## config.mk

```make
export PLATFORM = asap7
export DESIGN_NAME = key_move_ctrl_flat
export DESIGN_NICKNAME = d
export VERILOG_FILES = /design/src/rtl/key_move_ctrl_if.sv /design/src/rtl/key_move_ctrl.sv /design/src/flat_wrapper.sv
export SDC_FILE = /design/constraint.sdc
export NUM_CORES = 1
export LEC_CHECK = 0
export BUFFER_PORTS_ARGS = -buffer_cell BUFx2_ASAP7_75t_R
export CAP_MARGIN = 20
export CORE_MARGIN = 2
export CORE_UTILIZATION = 56
export CORNER = BC
export DETAILED_ROUTE_END_ITERATION = 16
export PLACE_DENSITY = 0.83
export SLEW_MARGIN = 20
export SYNTH_ARGS = -nofsm -noshare
export SYNTH_HDL_FRONTEND = slang
export SYNTH_SLANG_ARGS = --single-unit
```

## constraint.sdc

```tcl
# times in ps, capacitances in fF
create_clock -name clk50 -period 258 [get_ports clk50]
set_input_delay 25.8 -clock clk50 [delete_from_list [all_inputs] [get_ports clk50]]
set_output_delay 25.8 -clock clk50 [all_outputs]
set_load 0.5 [all_outputs]
```

## src/rtl/key_move_ctrl_if.sv

```systemverilog
// Key-frame input and move-handshake output bundle for key_move_ctrl.
// Signal names match the original flat ports.
interface key_move_ctrl_if;
   logic       scan_ready;
   logic [7:0] scan_code1;
   logic [7:0] scan_code2;
   logic [7:0] scan_code3;
   logic       move_ack;
   logic [5:0] move_from;
   logic [5:0] move_to;
   logic       move_valid;
   logic [2:0] entry_stage;
   logic       key_error;

   modport master (
      output scan_ready, scan_code1, scan_code2, scan_code3, move_ack,
      input  move_from, move_to, move_valid, entry_stage, key_error
   );

   modport slave (
      input  scan_ready, scan_code1, scan_code2, scan_code3, move_ack,
      output move_from, move_to, move_valid, entry_stage, key_error
   );
endinterface

```

## src/rtl/key_move_ctrl.sv

```systemverilog
// Turns validated PS/2 key frames into a chess move (from/to squares) and
// presents it on a valid/ack handshake.
module key_move_ctrl #(
   parameter bit CONFIRM_REQUIRED = 1'b1
) (
   input  logic             clk50,
   input  logic             reset,
   key_move_ctrl_if.slave   bus
);

   typedef enum logic [2:0] {
      S_FF    = 3'd0,
      S_FR    = 3'd1,
      S_TF    = 3'd2,
      S_TR    = 3'd3,
      S_CONF  = 3'd4,
      S_ISSUE = 3'd5
   } state_t;

   state_t     state;
   logic       sr_q;
   logic       armed;
   logic [2:0] from_file, from_rank, to_file, to_rank;
   logic       move_valid_q, key_error_q;

   logic       key_event, frame_ok;
   logic       is_file, is_rank, is_enter, is_bksp, is_esc;
   logic [2:0] key_val;

   // armed blocks a frame still in flight at reset release: a rise only
   // counts once scan_ready has been sampled low after reset.
   assign key_event = bus.scan_ready && !sr_q && armed;
   assign frame_ok  = (bus.scan_code2 == 8'hF0) && (bus.scan_code1 == bus.scan_code3);
   assign is_enter  = (bus.scan_code1 == 8'h5A);
   assign is_bksp   = (bus.scan_code1 == 8'h66);
   assign is_esc    = (bus.scan_code1 == 8'h76);

   always_comb begin
      is_file = 1'b0;
      is_rank = 1'b0;
      key_val = '0;
      case (bus.scan_code1)
         8'h1C: begin is_file = 1'b1; key_val = 3'd0; end
         8'h32: begin is_file = 1'b1; key_val = 3'd1; end
         8'h21: begin is_file = 1'b1; key_val = 3'd2; end
         8'h23: begin is_file = 1'b1; key_val = 3'd3; end
         8'h24: begin is_file = 1'b1; key_val = 3'd4; end
         8'h2B: begin is_file = 1'b1; key_val = 3'd5; end
         8'h34: begin is_file = 1'b1; key_val = 3'd6; end
         8'h33: begin is_file = 1'b1; key_val = 3'd7; end
         8'h16: begin is_rank = 1'b1; key_val = 3'd0; end
         8'h1E: begin is_rank = 1'b1; key_val = 3'd1; end
         8'h26: begin is_rank = 1'b1; key_val = 3'd2; end
         8'h25: begin is_rank = 1'b1; key_val = 3'd3; end
         8'h2E: begin is_rank = 1'b1; key_val = 3'd4; end
         8'h36: begin is_rank = 1'b1; key_val = 3'd5; end
         8'h3D: begin is_rank = 1'b1; key_val = 3'd6; end
         8'h3E: begin is_rank = 1'b1; key_val = 3'd7; end
         default: ;
      endcase
   end

   always_ff @(posedge clk50 or posedge reset) begin
      if (reset) begin
         state        <= S_FF;
         sr_q         <= 1'b0;
         armed        <= 1'b0;
         from_file    <= '0;
         from_rank    <= '0;
         to_file      <= '0;
         to_rank      <= '0;
         move_valid_q <= 1'b0;
         key_error_q  <= 1'b0;
      end else begin
         sr_q        <= bus.scan_ready;
         armed       <= armed | !bus.scan_ready;
         key_error_q <= 1'b0;
         if (state == S_ISSUE) begin
            if (bus.move_ack && move_valid_q) begin
               move_valid_q <= 1'b0;
               state        <= S_FF;
            end
         end else if (key_event) begin
            if (!frame_ok) begin
               key_error_q <= 1'b1;
            end else if (is_esc) begin
               state <= S_FF;
            end else if (is_bksp) begin
               case (state)
                  S_FR:    state <= S_FF;
                  S_TF:    state <= S_FR;
                  S_TR:    state <= S_TF;
                  S_CONF:  state <= S_TR;
                  default: ;
               endcase
            end else begin
               case (state)
                  S_FF:
                     if (is_file) begin
                        from_file <= key_val;
                        state     <= S_FR;
                     end else key_error_q <= 1'b1;
                  S_FR:
                     if (is_rank) begin
                        from_rank <= key_val;
                        state     <= S_TF;
                     end else key_error_q <= 1'b1;
                  S_TF:
                     if (is_file) begin
                        to_file <= key_val;
                        state   <= S_TR;
                     end else key_error_q <= 1'b1;
                  S_TR:
                     if (is_rank) begin
                        to_rank <= key_val;
                        // Without confirmation the compare uses the incoming rank directly.
                        if (CONFIRM_REQUIRED) begin
                           state <= S_CONF;
                        end else if ({from_rank, from_file} == {key_val, to_file}) begin
                           key_error_q <= 1'b1;
                           state       <= S_TF;
                        end else begin
                           move_valid_q <= 1'b1;
                           state        <= S_ISSUE;
                        end
                     end else key_error_q <= 1'b1;
                  S_CONF:
                     if (is_enter) begin
                        if ({from_rank, from_file} == {to_rank, to_file}) begin
                           key_error_q <= 1'b1;
                           state       <= S_TF;
                        end else begin
                           move_valid_q <= 1'b1;
                           state        <= S_ISSUE;
                        end
                     end else key_error_q <= 1'b1;
                  default: state <= S_FF;
               endcase
            end
         end
      end
   end

   assign bus.move_from   = {from_rank, from_file};
   assign bus.move_to     = {to_rank, to_file};
   assign bus.move_valid  = move_valid_q;
   assign bus.key_error   = key_error_q;
   assign bus.entry_stage = state;

endmodule
```

## src/flat_wrapper.sv

```systemverilog
// flat-port wrapper written by rule: the top's interface ports become plain ports
module key_move_ctrl_flat 
#(
   parameter bit CONFIRM_REQUIRED = 1'b1
)
  (clk50, reset, bus_scan_ready, bus_scan_code1, bus_scan_code2, bus_scan_code3, bus_move_ack, bus_move_from, bus_move_to, bus_move_valid, bus_entry_stage, bus_key_error);
  key_move_ctrl_if bus_i ();
  input  logic clk50;
  input  logic reset;
  input wire logic [$bits(bus_i.scan_ready)-1:0] bus_scan_ready;
  input wire logic [$bits(bus_i.scan_code1)-1:0] bus_scan_code1;
  input wire logic [$bits(bus_i.scan_code2)-1:0] bus_scan_code2;
  input wire logic [$bits(bus_i.scan_code3)-1:0] bus_scan_code3;
  input wire logic [$bits(bus_i.move_ack)-1:0] bus_move_ack;
  output wire logic [$bits(bus_i.move_from)-1:0] bus_move_from;
  output wire logic [$bits(bus_i.move_to)-1:0] bus_move_to;
  output wire logic [$bits(bus_i.move_valid)-1:0] bus_move_valid;
  output wire logic [$bits(bus_i.entry_stage)-1:0] bus_entry_stage;
  output wire logic [$bits(bus_i.key_error)-1:0] bus_key_error;
  assign bus_i.scan_ready = bus_scan_ready;
  assign bus_i.scan_code1 = bus_scan_code1;
  assign bus_i.scan_code2 = bus_scan_code2;
  assign bus_i.scan_code3 = bus_scan_code3;
  assign bus_i.move_ack = bus_move_ack;
  assign bus_move_from = bus_i.move_from;
  assign bus_move_to = bus_i.move_to;
  assign bus_move_valid = bus_i.move_valid;
  assign bus_entry_stage = bus_i.entry_stage;
  assign bus_key_error = bus_i.key_error;
  key_move_ctrl #(.CONFIRM_REQUIRED(CONFIRM_REQUIRED)) u_core (.clk50(clk50), .reset(reset), .bus(bus_i));
endmodule
```

After elaboration in Yosys (flattened, before gate mapping). Cells that the tools add are included.

ROM bits: 0. Bits in registers: 19. Bits in writable memories: 0. Latch bits: 0. Logic and storage cells: 114. Memories kept: 0.

Add/sub/neg operators: 0. Divide/modulo/power cells: 0. Muxes and demuxes: 36. Bitwise operators: 4. Reduce and logical (&&, ||, !) cells: 28. Equal/unequal tests: 37. $lt $le $gt $ge: 0. Shift operators: 0. Multipliers: 0.

Operator list (number): 8-bit by 6-bit equality test with 1-bit output (second input constant) (13); 3-bit 2-to-1 mux (12); 7-bit AND reduction (4); 5-bit by 1-bit != test with 1-bit output (second input constant) (5); 8-bit by 5-bit equality test with 1-bit output (second input constant) (3); 8-bit by 7-bit equality test with 1-bit output (second input constant) (3); 3-bit case mux with 7 select lines (1); 1-bit 2-to-1 mux (20); 2-bit OR reduction (9); 8-bit OR reduction (2); 3-bit case mux with 5 select lines (1); 3-bit case mux with 4 select lines (1); 9-bit AND reduction (1); 8-bit equality test (1); 8-bit equality test (second input constant) (1); 8-bit AND reduction (1); 2-bit nonzero test (4); 7-bit != test (second input constant) (1); 3-bit by 2-bit equality test with 1-bit output (second input constant) (2); 3-bit equality test (second input constant) (2); 6-bit equality test (1); 2-bit != test (second input constant) (3); 1-bit logical AND (4); 3-bit by 1-bit equality test with 1-bit output (second input constant) (1); other kinds (6) (9).

Longest topological paths before layout. Gate-level depths: netlist of run 1.

Depth in word-level cells: 10. Depth in mapped cells: 10. Mapped depth without buffers: 7.

Least setup slack after synthesis of run 1. No wires, ideal clock.

Path kind: in2reg. Start point: in bus_scan_code1[7]. End point: reg u_core.from_rank[0]. Buffers on the path: 3. Setup slack: 38.4 ps. Stages: 10. Data required time: 243.3 ps. Setup time: 14.7 ps. Arrival time: 205.0 ps. Cell sequence: BUFx6f NOR2x2 BUFx6f AND5x2 AOI221x1 AND2x2 OR5x1 BUFx3 NAND2x1 OA21x2.

Longest elaborated chain between the ends: 4. Elaborated cells between the ends (all ways): 32.

RTL lines: start: declaration (RTL line flat_wrapper.sv:11) `input wire logic [$bits(bus_i.scan_code1)-1:0] bus_scan_code1;`; 8-bit by 5-bit equality test with 1-bit output / 8-bit by 6-bit equality test with 1-bit output (equally long branches) (RTL line key_move_ctrl.sv:42) `case (bus.scan_code1)`; 8-bit OR reduction (no source line); 1-bit 2-to-1 mux (RTL line key_move_ctrl.sv:42); 7-bit AND reduction (no source line); end signal: assignment (RTL line key_move_ctrl.sv:105) `from_rank <= key_val;`; end: declaration (RTL line key_move_ctrl.sv:23) `logic [2:0] from_file, from_rank, to_file, to_rank;`.

Parallel ways exist; a longest one is shown, timed or not. A chain may end at the register's enable or synchronous reset.

Final worst setup path of run 1.
Start point: reg u_core.state[1] (netlist: u_core.bus.entry_stage[1]). End point: reg u_core.state[1] (netlist: u_core.bus.entry_stage[1]).

Longest elaborated chain between the ends: 7. Elaborated cells between the ends (all ways): 23.

RTL lines: start: declaration (RTL line key_move_ctrl.sv:20) `state_t state;`; start signal: assignment (RTL line key_move_ctrl.sv:65) `state <= S_FF;`; start signal: assignment (RTL line key_move_ctrl.sv:81) `state <= S_FF;`; start signal: assignment (RTL line key_move_ctrl.sv:87) `state <= S_FF;`; 3-bit equality test (tied with other cells) (RTL line key_move_ctrl.sv:89, key_move_ctrl.sv:97); 3-bit case mux with 5 select lines / 3-bit case mux with 4 select lines (equally long branches) (RTL line key_move_ctrl.sv:97, key_move_ctrl.sv:89); 3-bit 2-to-1 mux (RTL line key_move_ctrl.sv:88) `end else if (is_bksp) begin`; 3-bit 2-to-1 mux (RTL line key_move_ctrl.sv:86) `end else if (is_esc) begin`; 3-bit 2-to-1 mux (RTL line key_move_ctrl.sv:84) `if (!frame_ok) begin`; 3-bit 2-to-1 mux (RTL line key_move_ctrl.sv:83) `end else if (key_event) begin`; 3-bit 2-to-1 mux (RTL line key_move_ctrl.sv:78) `if (state == S_ISSUE) begin`.

Parallel ways exist; a longest one is shown, timed or not. The select of a mux whose other input is x is not followed.

==> reports/metrics.cfg, run 1 <==
[sta]
setup_slack_ps = 30.7
final-hold-violation-count = 0
rsz0062_at_grt = false
fin_crit_sh_pct = 88.1
finalClockSkew_ps = 2.43
setup_tns_ps = 0
final-setup-viol-count = 0
max-slew-margin-rel_pct = 63.6
hold_ws_ps = 4.83
worst_slew_pin_slew_ps = 116
fmax_mhz = 4400
drv_slew = 0
layout_min_cycle_time_ps = 227

[grt]
grtUsageTotal_pct = 6.13
grt_pass1_wl_um = 995
grt_overflow = 0
grt_max_degree = 20
grt_pass1_vias = 2028

[setup_path]
cp-start-kind = flip-flop
crit_arrival_ps = 250
cp_data_required_time_ps = 281
critPathKind = reg2reg
cp_max_fo = 8
cp-end-kind = flip-flop

[layout]
synthToLayoutAreaGrowth_pct = 20.0
n_antenna_cell = 0
fin_util_pct = 71.9
drive_gt1_share_pct = 36.1
fill_cells = 252
fin_nets = 314

[die]
die_area_um2 = 118
dieHeight_um = 10.9
initial_core_util_pct = 60.0
die_w_um = 10.9
ios = 45
fp.coreArea_um2 = 44.1
fp-row-count = 24

[outcome]
status = complete, no violations

[placed_design]
place_ws_ps = 19.0
gp_congestion = 0.555
io_buffer_count = 44
hpwl_um = 496

[synth]
synth_most_common_cell = INVx1
synthTopCellsByArea = DFFASRHQNx1, NAND2x1, INVx1
ys_seq_area_share_pct = 27.2
syn_area_um2 = 26.4
async_reset_ff_share_pct = 100
yosys_register_bits = 19
postSynthAreaPerCell_um2 = 0.119
yosysTopAreaCellShare_pct = 27.2
yosysTopAreaCell = DFFASRHQNx1
yosysUniqueCellTypes = 34
synth_common_cells = INVx1, NAND2x1, DFFASRHQNx1
synth_flop_cell = DFFASRHQNx1
yosysWarnings = 1
syn_inst = 222

[clocking]
cts_tree = done
cts_root_buf = BUFx2
numCtsBuffers = 3
clock_latency_ps = 33
clock_path_buffers = 2
cts_max_level = 1
postCtsSetupBuffers = 0
cts_sinks = 19
clk_pin_slew_ps = 23

[power_and_ir_drop]
leakage_nw = 19.8
p_per_area_mw_per_mm2 = 12300
vdd_drop_max_uv = 2990

[worst_hold_path]
hp-class = in2reg

[job]
cap_violations = 0

[routing]
drt-initial-drc-count = 57
drcViolationCount = 0
drtPass1Iterations = 4
avgViaCountPerCell = 6.90
ant_nets = 0
drt-total-wl_um = 605
wire_per_inst_um = 1.82
vias = 2297

## critical path, cell delays in order, from the launching register on
cell	delay, ps
DFFASRHQNx1	65
INVx1	22
OR3x1	26
OR3x1	22
OA21x2	14
OR4x1	29
OR4x1	31
OAI21x1	7
## routing by layer
layer	GRT usage [%]	vias to the layer above	wire length, um
M1	-	892	-
M2	14.0	1175	222
M3	12.2	205	289
M4	1.69	25	74
M5	1.70	0	19
M6	0	0	0
M7	0	-	0
## per-stage QoR
stage	power [mW]	cells	cell area (um2)
6_report	0.391	333	31.7
5_1_grt	0.404	333	31.7
4_1_cts	0.390	333	31.7
3_5_place_dp	0.338	328	31.3
3_3_place_gp	0.337	328	31.3
2_1_floorplan	0.290	240	27.2
## power by group
| part | switching, mW | leakage (nW) | total, mW | internal (mW) |
|---|---|---|---|---|
| clock network | 0.0333 | 0.174 | 0.0540 | 0.0208 |
| logic | 0.0981 | 17.2 | 0.195 | 0.0971 |
| registers | 0.0255 | 2.38 | 0.141 | 0.116 |
| total | 0.157 | 19.8 | 0.391 | 0.234 |
## cell type report
| type | instances | area [um2] | area share, % |
|---|---|---|---|
| Sequential cell | 19 | 7.20 | 22.7 |
| Tie cell | 19 | 0.831 | 2.62 |
| Multi-Input combinational cell | 152 | 16.3 | 51.5 |
| Tap cell | 48 | 1.40 | 4.41 |
| Clock buffer | 4 | 0.292 | 0.920 |
| Inverter | 39 | 1.76 | 5.56 |
| Timing Repair Buffer | 52 | 3.89 | 12.3 |
## worst paths after layout
kind / slack [ps] / startpoint / cells after the start / to
worst max-delay path: 31 / u_core.bus.entry_stage[1] / 7 / u_core.bus.entry_stage[1]
worst min-delay path: 5 / bus_scan_ready / 2 / u_core.sr_q
worst max register to register: 31 / u_core.bus.entry_stage[1] / 7 / u_core.bus.entry_stage[1]
worst min register to register: 39 / u_core.armed / 1 / u_core.armed
max in group asynchronous: 221 / reset / 2 / u_core.from_file[0]
min in group asynchronous: 16 / reset / 2 / u_core.bus.key_error
## cell usage in the layout (no fill, tap or decap), types with 4 or more instances in the layout
cell type / n
INVx1: 35
AO221x1: 4
AO32x1: 5
INVx2: 4
NOR2x1: 4
OR3x1: 8
AND4x1: 6
OA21x2: 14
AO21x1: 15
AND3x1: 9
TIEHIx1: 19
AND5x1: 6
AND2x2: 9
OR2x2: 5
BUFx3: 7
OAI21x1: 4
OR5x1: 6
XOR2x2: 9
BUFx2: 49
NAND2x1: 21
DFFASRHQNx1: 19
OR4x1: 13
## registers in the layout, summed over array words and instances (netlist names)
register / flops
u_core.from_file: 3
u_core.to_file: 3
u_core.armed: 1
u_core.bus.move_valid: 1
u_core.from_rank: 3
u_core.bus.key_error: 1
u_core.to_rank: 3
u_core.bus.entry_stage: 3
u_core.sr_q: 1
## kinds of logic (layout without fill, tap and decap cells)
group | count (synthesis) | count (layout) | synth area share [%]
AND/OR/NAND/NOR | 91 | 91 | 34.0
buffers and inverters | 50 | 95 | 10.8
AO/OA/AOI/OAI | 49 | 49 | 20.5
flip-flops | 19 | 19 | 27.2
XOR/XNOR | 12 | 12 | 7.28
other | 1 | 19 | 0.165
## timing repair
item,in CTS,in global routing
gates resized for setup,0,0
endpoints found under the hold margin,2,0
setup endpoints to repair,0,0
hold buffers,1,0
(Power assumes the default switching activity.)
==> run 2: changes to the inputs <==
==> constraint.sdc (replaced) <==
# times in ps, capacitances in fF
create_clock -name clk50 -period 230 [get_ports clk50]
set_input_delay 23 -clock clk50 [delete_from_list [all_inputs] [get_ports clk50]]
set_output_delay 23 -clock clk50 [all_outputs]
set_load 0.5 [all_outputs]
==> run 2 against run 1 <==
  * Wire length rose by 0.66%
  * Combinational power up 25%
  * Critical path depth did not move
  * Highest routed layer unchanged
  * Clock skew increased by 1.9 ps
  * Utilization increased by 4.2 points
  * Cell count up 6.0%
==> reports/metrics.cfg, run 2 (synthesis gave the netlist of run 1 again) <==
[outcome]
status = complete, no violations

[worst_hold_path]
worstHoldPathCells = 3
hold_path_end = u_core.bus.move_valid
hp-class = in2reg
hp-start = bus_move_ack

[grt]
grt_pass1_wl_um = 987
grtUsageTotal_pct = 6.07
grt_max_degree = 20
grt_overflow = 0
grt_pass1_vias = 2152

[layout]
fin_util_pct = 76.2
synthToLayoutAreaGrowth_pct = 27.0
fin_cells = 353
fill_cells = 232
layout_commonest_cell = BUFx2
ff_latch_area_um2 = 7.20
fin_nets = 334
drive_gt1_share_pct = 40.3
n_antenna_cell = 0
design_area_um2 = 33.6
layout_common_cells = BUFx2, INVx1, BUFx3, NAND2x1
multi_input_area_um2 = 16.3

[routing]
drcViolationCount = 0
ant_nets = 0
drtPass1Iterations = 3
avgViaCountPerCell = 6.65
drt-initial-drc-count = 53
drt-total-wl_um = 609
wire_per_inst_um = 1.73
vias = 2347

[placed_design]
placed_cells = 347
gp_congestion = 0.551
hpwl_um = 516
placed_cell_area_um2 = 33.1
io_buffer_count = 44

[sta]
fin_crit_sh_pct = 93.0
rsz0062_at_grt = false
fmax_mhz = 4680
worst_slew_pin_slew_ps = 117
final-setup-viol-count = 0
final-hold-violation-count = 0
setup_tns_ps = 0
layout_min_cycle_time_ps = 214
hold_ws_ps = 2.87
finalClockSkew_ps = 4.32
max-slew-margin-rel_pct = 63.4
drv_slew = 0

[setup_path]
cp-end-kind = flip-flop
cp-start-kind = flip-flop
r2r-end = u_core.bus.entry_stage[1]
cp_max_fo = 3
crit_arrival_ps = 236
reg2reg_from = u_core.from_rank[1]
reg2reg_depth = 7
critPathKind = reg2reg
r2r_slack_ps = 16
cp_data_required_time_ps = 252

[die]
die_area_um2 = 118
fp-row-count = 24
initial_core_util_pct = 60.0
dieHeight_um = 10.9
ios = 45
die_w_um = 10.9
fp.coreArea_um2 = 44.1

[job]
cap_violations = 0

[clocking]
clock_path_buffers = 2
clock_latency_ps = 36
cts_root_buf = BUFx2
cts_tree = done
cts_max_level = 1
cts_sinks = 19
clk_pin_slew_ps = 29
cts_resized = 0
numCtsBuffers = 3

[power_and_ir_drop]
vdd_drop_max_uv = 4270
p_per_area_mw_per_mm2 = 13600
leakage_nw = 21.7

==> run 2: power by group <==
group | internal, mW | switching (mW) | total (mW)
clock network | 0.0207 | 0.0443 | 0.0650
logic | 0.122 | 0.122 | 0.244
registers | 0.130 | 0.0183 | 0.148
==> run 2: how the worst max path moves through the flow <==
stage / from / end / slack, ps / cells after the start
after floorplan: bus_scan_code1[7] / u_core.from_rank[0] / 13 / 10
after global placement: bus_scan_code1[7] / u_core.bus.entry_stage[1] / 3 / 8
after detailed placement: bus_scan_code1[7] / u_core.to_file[2] / 1 / 9
after CTS: u_core.from_rank[1] / u_core.bus.entry_stage[1] / 16 / 7
after global routing: u_core.from_rank[1] / u_core.bus.entry_stage[1] / 9 / 7
final: u_core.from_rank[1] / u_core.bus.entry_stage[1] / 16 / 7
==> run 2: through the flow <==
step | setup slack [ps] | power (mW)
3_5_place_dp | 1.43 | 0.392
2_1_floorplan | 13.2 | 0.325
5_1_grt | 8.57 | 0.472
4_1_cts | 16.4 | 0.456
6_report | 16.2 | 0.457
3_3_place_gp | 3.45 | 0.391
==> run 2: cell type report <==
type                    instances  share of cell area [%]
tie cells                      19                    2.48
inverters                      39                    5.25
clock inverters                 1                   0.261
multi-input cells             152                    48.6
well taps                      48                    4.17
flip-flops and latches         19                    21.5
clock buffers                   3                   0.651
repair buffers                 72                    17.1
==> run 2: repair_timing <==
action,in CTS,in global routing
setup buffers,0,0
hold buffers,2,0
endpoints found under the hold margin,2,0
==> run 2: worst max-delay path, stage by stage (launching register included) <==
cell         delay [ps]
DFFASRHQNx1          53
XOR2x2               25
AO221x1              21
OR4x1                33
INVx1                14
AOI211x1             15
OR4x1                31
OAI21x1               7
==> run 2: routing by layer <==
layer	up-vias	wire length, um	GRT usage [%]
M1	932	-	-
M4	24	60	1.89
M3	170	291	12.1
M2	1221	231	13.2
M5	0	26	2.15
M7	-	0	0
M6	0	0	0
==> run 3: changes to the inputs <==
--- a/config.mk
+++ b/config.mk
@@ -8,10 +8,9 @@
 export BUFFER_PORTS_ARGS = -buffer_cell BUFx2_ASAP7_75t_R
 export CAP_MARGIN = 20
 export CORE_MARGIN = 2
-export CORE_UTILIZATION = 56
+export CORE_UTILIZATION = 38
 export CORNER = BC
 export DETAILED_ROUTE_END_ITERATION = 16
-export PLACE_DENSITY = 0.83
 export SLEW_MARGIN = 20
 export SYNTH_ARGS = -nofsm -noshare
 export SYNTH_HDL_FRONTEND = slang
==> run 3 against run 2 <==
  * Clock-buffer cell count up 1
  * Combinational power up 5%
  * Clock power up 36%
  * Design area up 0.26%
  * Utilization down 26 points
  * Register-to-register slack worse by 2 ps
  * Critical endpoint unchanged
  * Highest routed layer unchanged
==> reports/metrics.cfg, run 3 (synthesis gave the netlist of run 1 again) <==
[sta]
rsz0062_at_grt = false
worst_slew_pin_slew_ps = 118
fin_crit_sh_pct = 93.8
setup_slack_ps = 14.2
fmax_mhz = 4630
max-slew-margin-rel_pct = 63.2
setup_tns_ps = 0
final-hold-violation-count = 0
layout_min_cycle_time_ps = 216
hold_ws_ps = 4.61
finalClockSkew_ps = 3.21
final-setup-viol-count = 0
drv_slew = 0

[clocking]
clock_path_buffers = 2
numCtsBuffers = 3
cts_hold_buf = 1
cts_tree = done
cts_root_buf = BUFx2
cts_resized = 0
cts_sinks = 19
cts_max_level = 1
postCtsSetupBuffers = 0
clock_latency_ps = 35
clk_pin_slew_ps = 26

[power_and_ir_drop]
p_per_area_mw_per_mm2 = 14500
total_power_uw = 488
seqPwrFrac_pct = 29.8
leakage_nw = 21.2
share_comb_of_total_power_pct = 52.1
swShare_pct = 38.1
vdd_drop_max_uv = 3070
power.internal_uw = 302
power.switching_uw = 186
pwr-share-clk_pct = 18.1

[placed_design]
hpwl_um = 525
gp_congestion = 0.572
io_buffer_count = 44
placed_cells = 355
place_ws_ps = 1.10
placed_cell_area_um2 = 33.1

[worst_hold_path]
hp-class = in2reg
hp-start = bus_move_ack
hold_path_end = u_core.bus.move_valid
worstHoldPathCells = 3

[layout]
fin_nets = 330
design_area_um2 = 33.7
drive_gt1_share_pct = 39.5
multi_input_area_um2 = 16.3
ff_latch_area_um2 = 7.20
n_antenna_cell = 0
fin_util_pct = 50.3
fin_cells = 361
layout_commonest_cell = BUFx2
synthToLayoutAreaGrowth_pct = 27.4
fill_cells = 384
layout_common_cells = BUFx2, INVx1, NAND2x1, BUFx3

[routing]
wire_per_inst_um = 1.75
drtPass1Iterations = 3
ant_nets = 0
drcViolationCount = 0
drt-total-wl_um = 630
drt-initial-drc-count = 76
vias = 2349
avgViaCountPerCell = 6.51

[die]
initial_core_util_pct = 39.5
fp.coreArea_um2 = 66.9
fp-row-count = 30
die_w_um = 12.3
die_area_um2 = 152
ios = 45
dieHeight_um = 12.3

[grt]
grt_max_degree = 20
globalRoutem4Util_pct = 1.29
use_m2_pct = 11.1
grt_overflow = 0
grt_pass1_wl_mm = 1.03
grt_pass1_vias = 2113
grtUsageTotal_pct = 4.99
grt_busiest_layer = M2
m3_usage_pct = 10.2

[setup_path]
cp_data_required_time_ps = 251
r2r-end = u_core.bus.entry_stage[1]
critPathKind = reg2reg
cp-start-kind = flip-flop
reg2reg_depth = 7
cp_max_fo = 3
cp-end-kind = flip-flop
reg2reg_from = u_core.from_rank[1]
crit_arrival_ps = 237
r2r_slack_ps = 14

[outcome]
status = complete, no violations

[job]
cap_violations = 0

==> run 3: cell types whose count changed in the layout (fill, tap and decap cells not counted), sizes merged <==
cell and delta:
BUF -3, INV -1
==> run 3: final cells by class <==
class                      instances  share of cell area, %
timing repair buffer              68                   15.9
sequential                        19                   21.4
tie                               19                   2.47
tap                               60                   5.20
clock buffer                       4                   1.34
multi-input combinational        152                   48.5
inverter                          39                   5.24
==> run 3: critical path, stage by stage (launching register included) <==
cell	delay, ps
DFFASRHQNx1	54
XOR2x2	25
AO221x1	22
OR4x1	34
INVx1	14
AOI211x1	15
OR4x1	31
OAI21x1	6
==> run 3: power groups by stage <==
stage | clock network [mW] | registers (mW) | logic [mW]
after floorplan | 0 | 0.145 | 0.180
after global placement | 0 | 0.149 | 0.252
after detailed placement | 0 | 0.149 | 0.251
after CTS | 0.0883 | 0.145 | 0.253
after global routing | 0.0914 | 0.147 | 0.265
final | 0.0883 | 0.145 | 0.255
==> run 3: metal layers <==
metal / vias to the layer above / wire [um]
M1: 924 / -
M2: 1262 / 248
M3: 137 / 304
M4: 26 / 47
M5: 0 / 30
M6: 0 / 0
M7: - / 0
==> run 3: worst max-delay path by stage <==
stage                                     end                 from
global route        u_core.bus.entry_stage[1]  u_core.from_rank[1]
finish              u_core.bus.entry_stage[1]  u_core.from_rank[1]
detailed placement        u_core.from_rank[0]    bus_scan_code1[1]
global placement            u_core.to_file[1]    bus_scan_code1[5]
floorplan                 u_core.from_rank[0]    bus_scan_code1[7]
CTS                 u_core.bus.entry_stage[1]  u_core.from_rank[1]
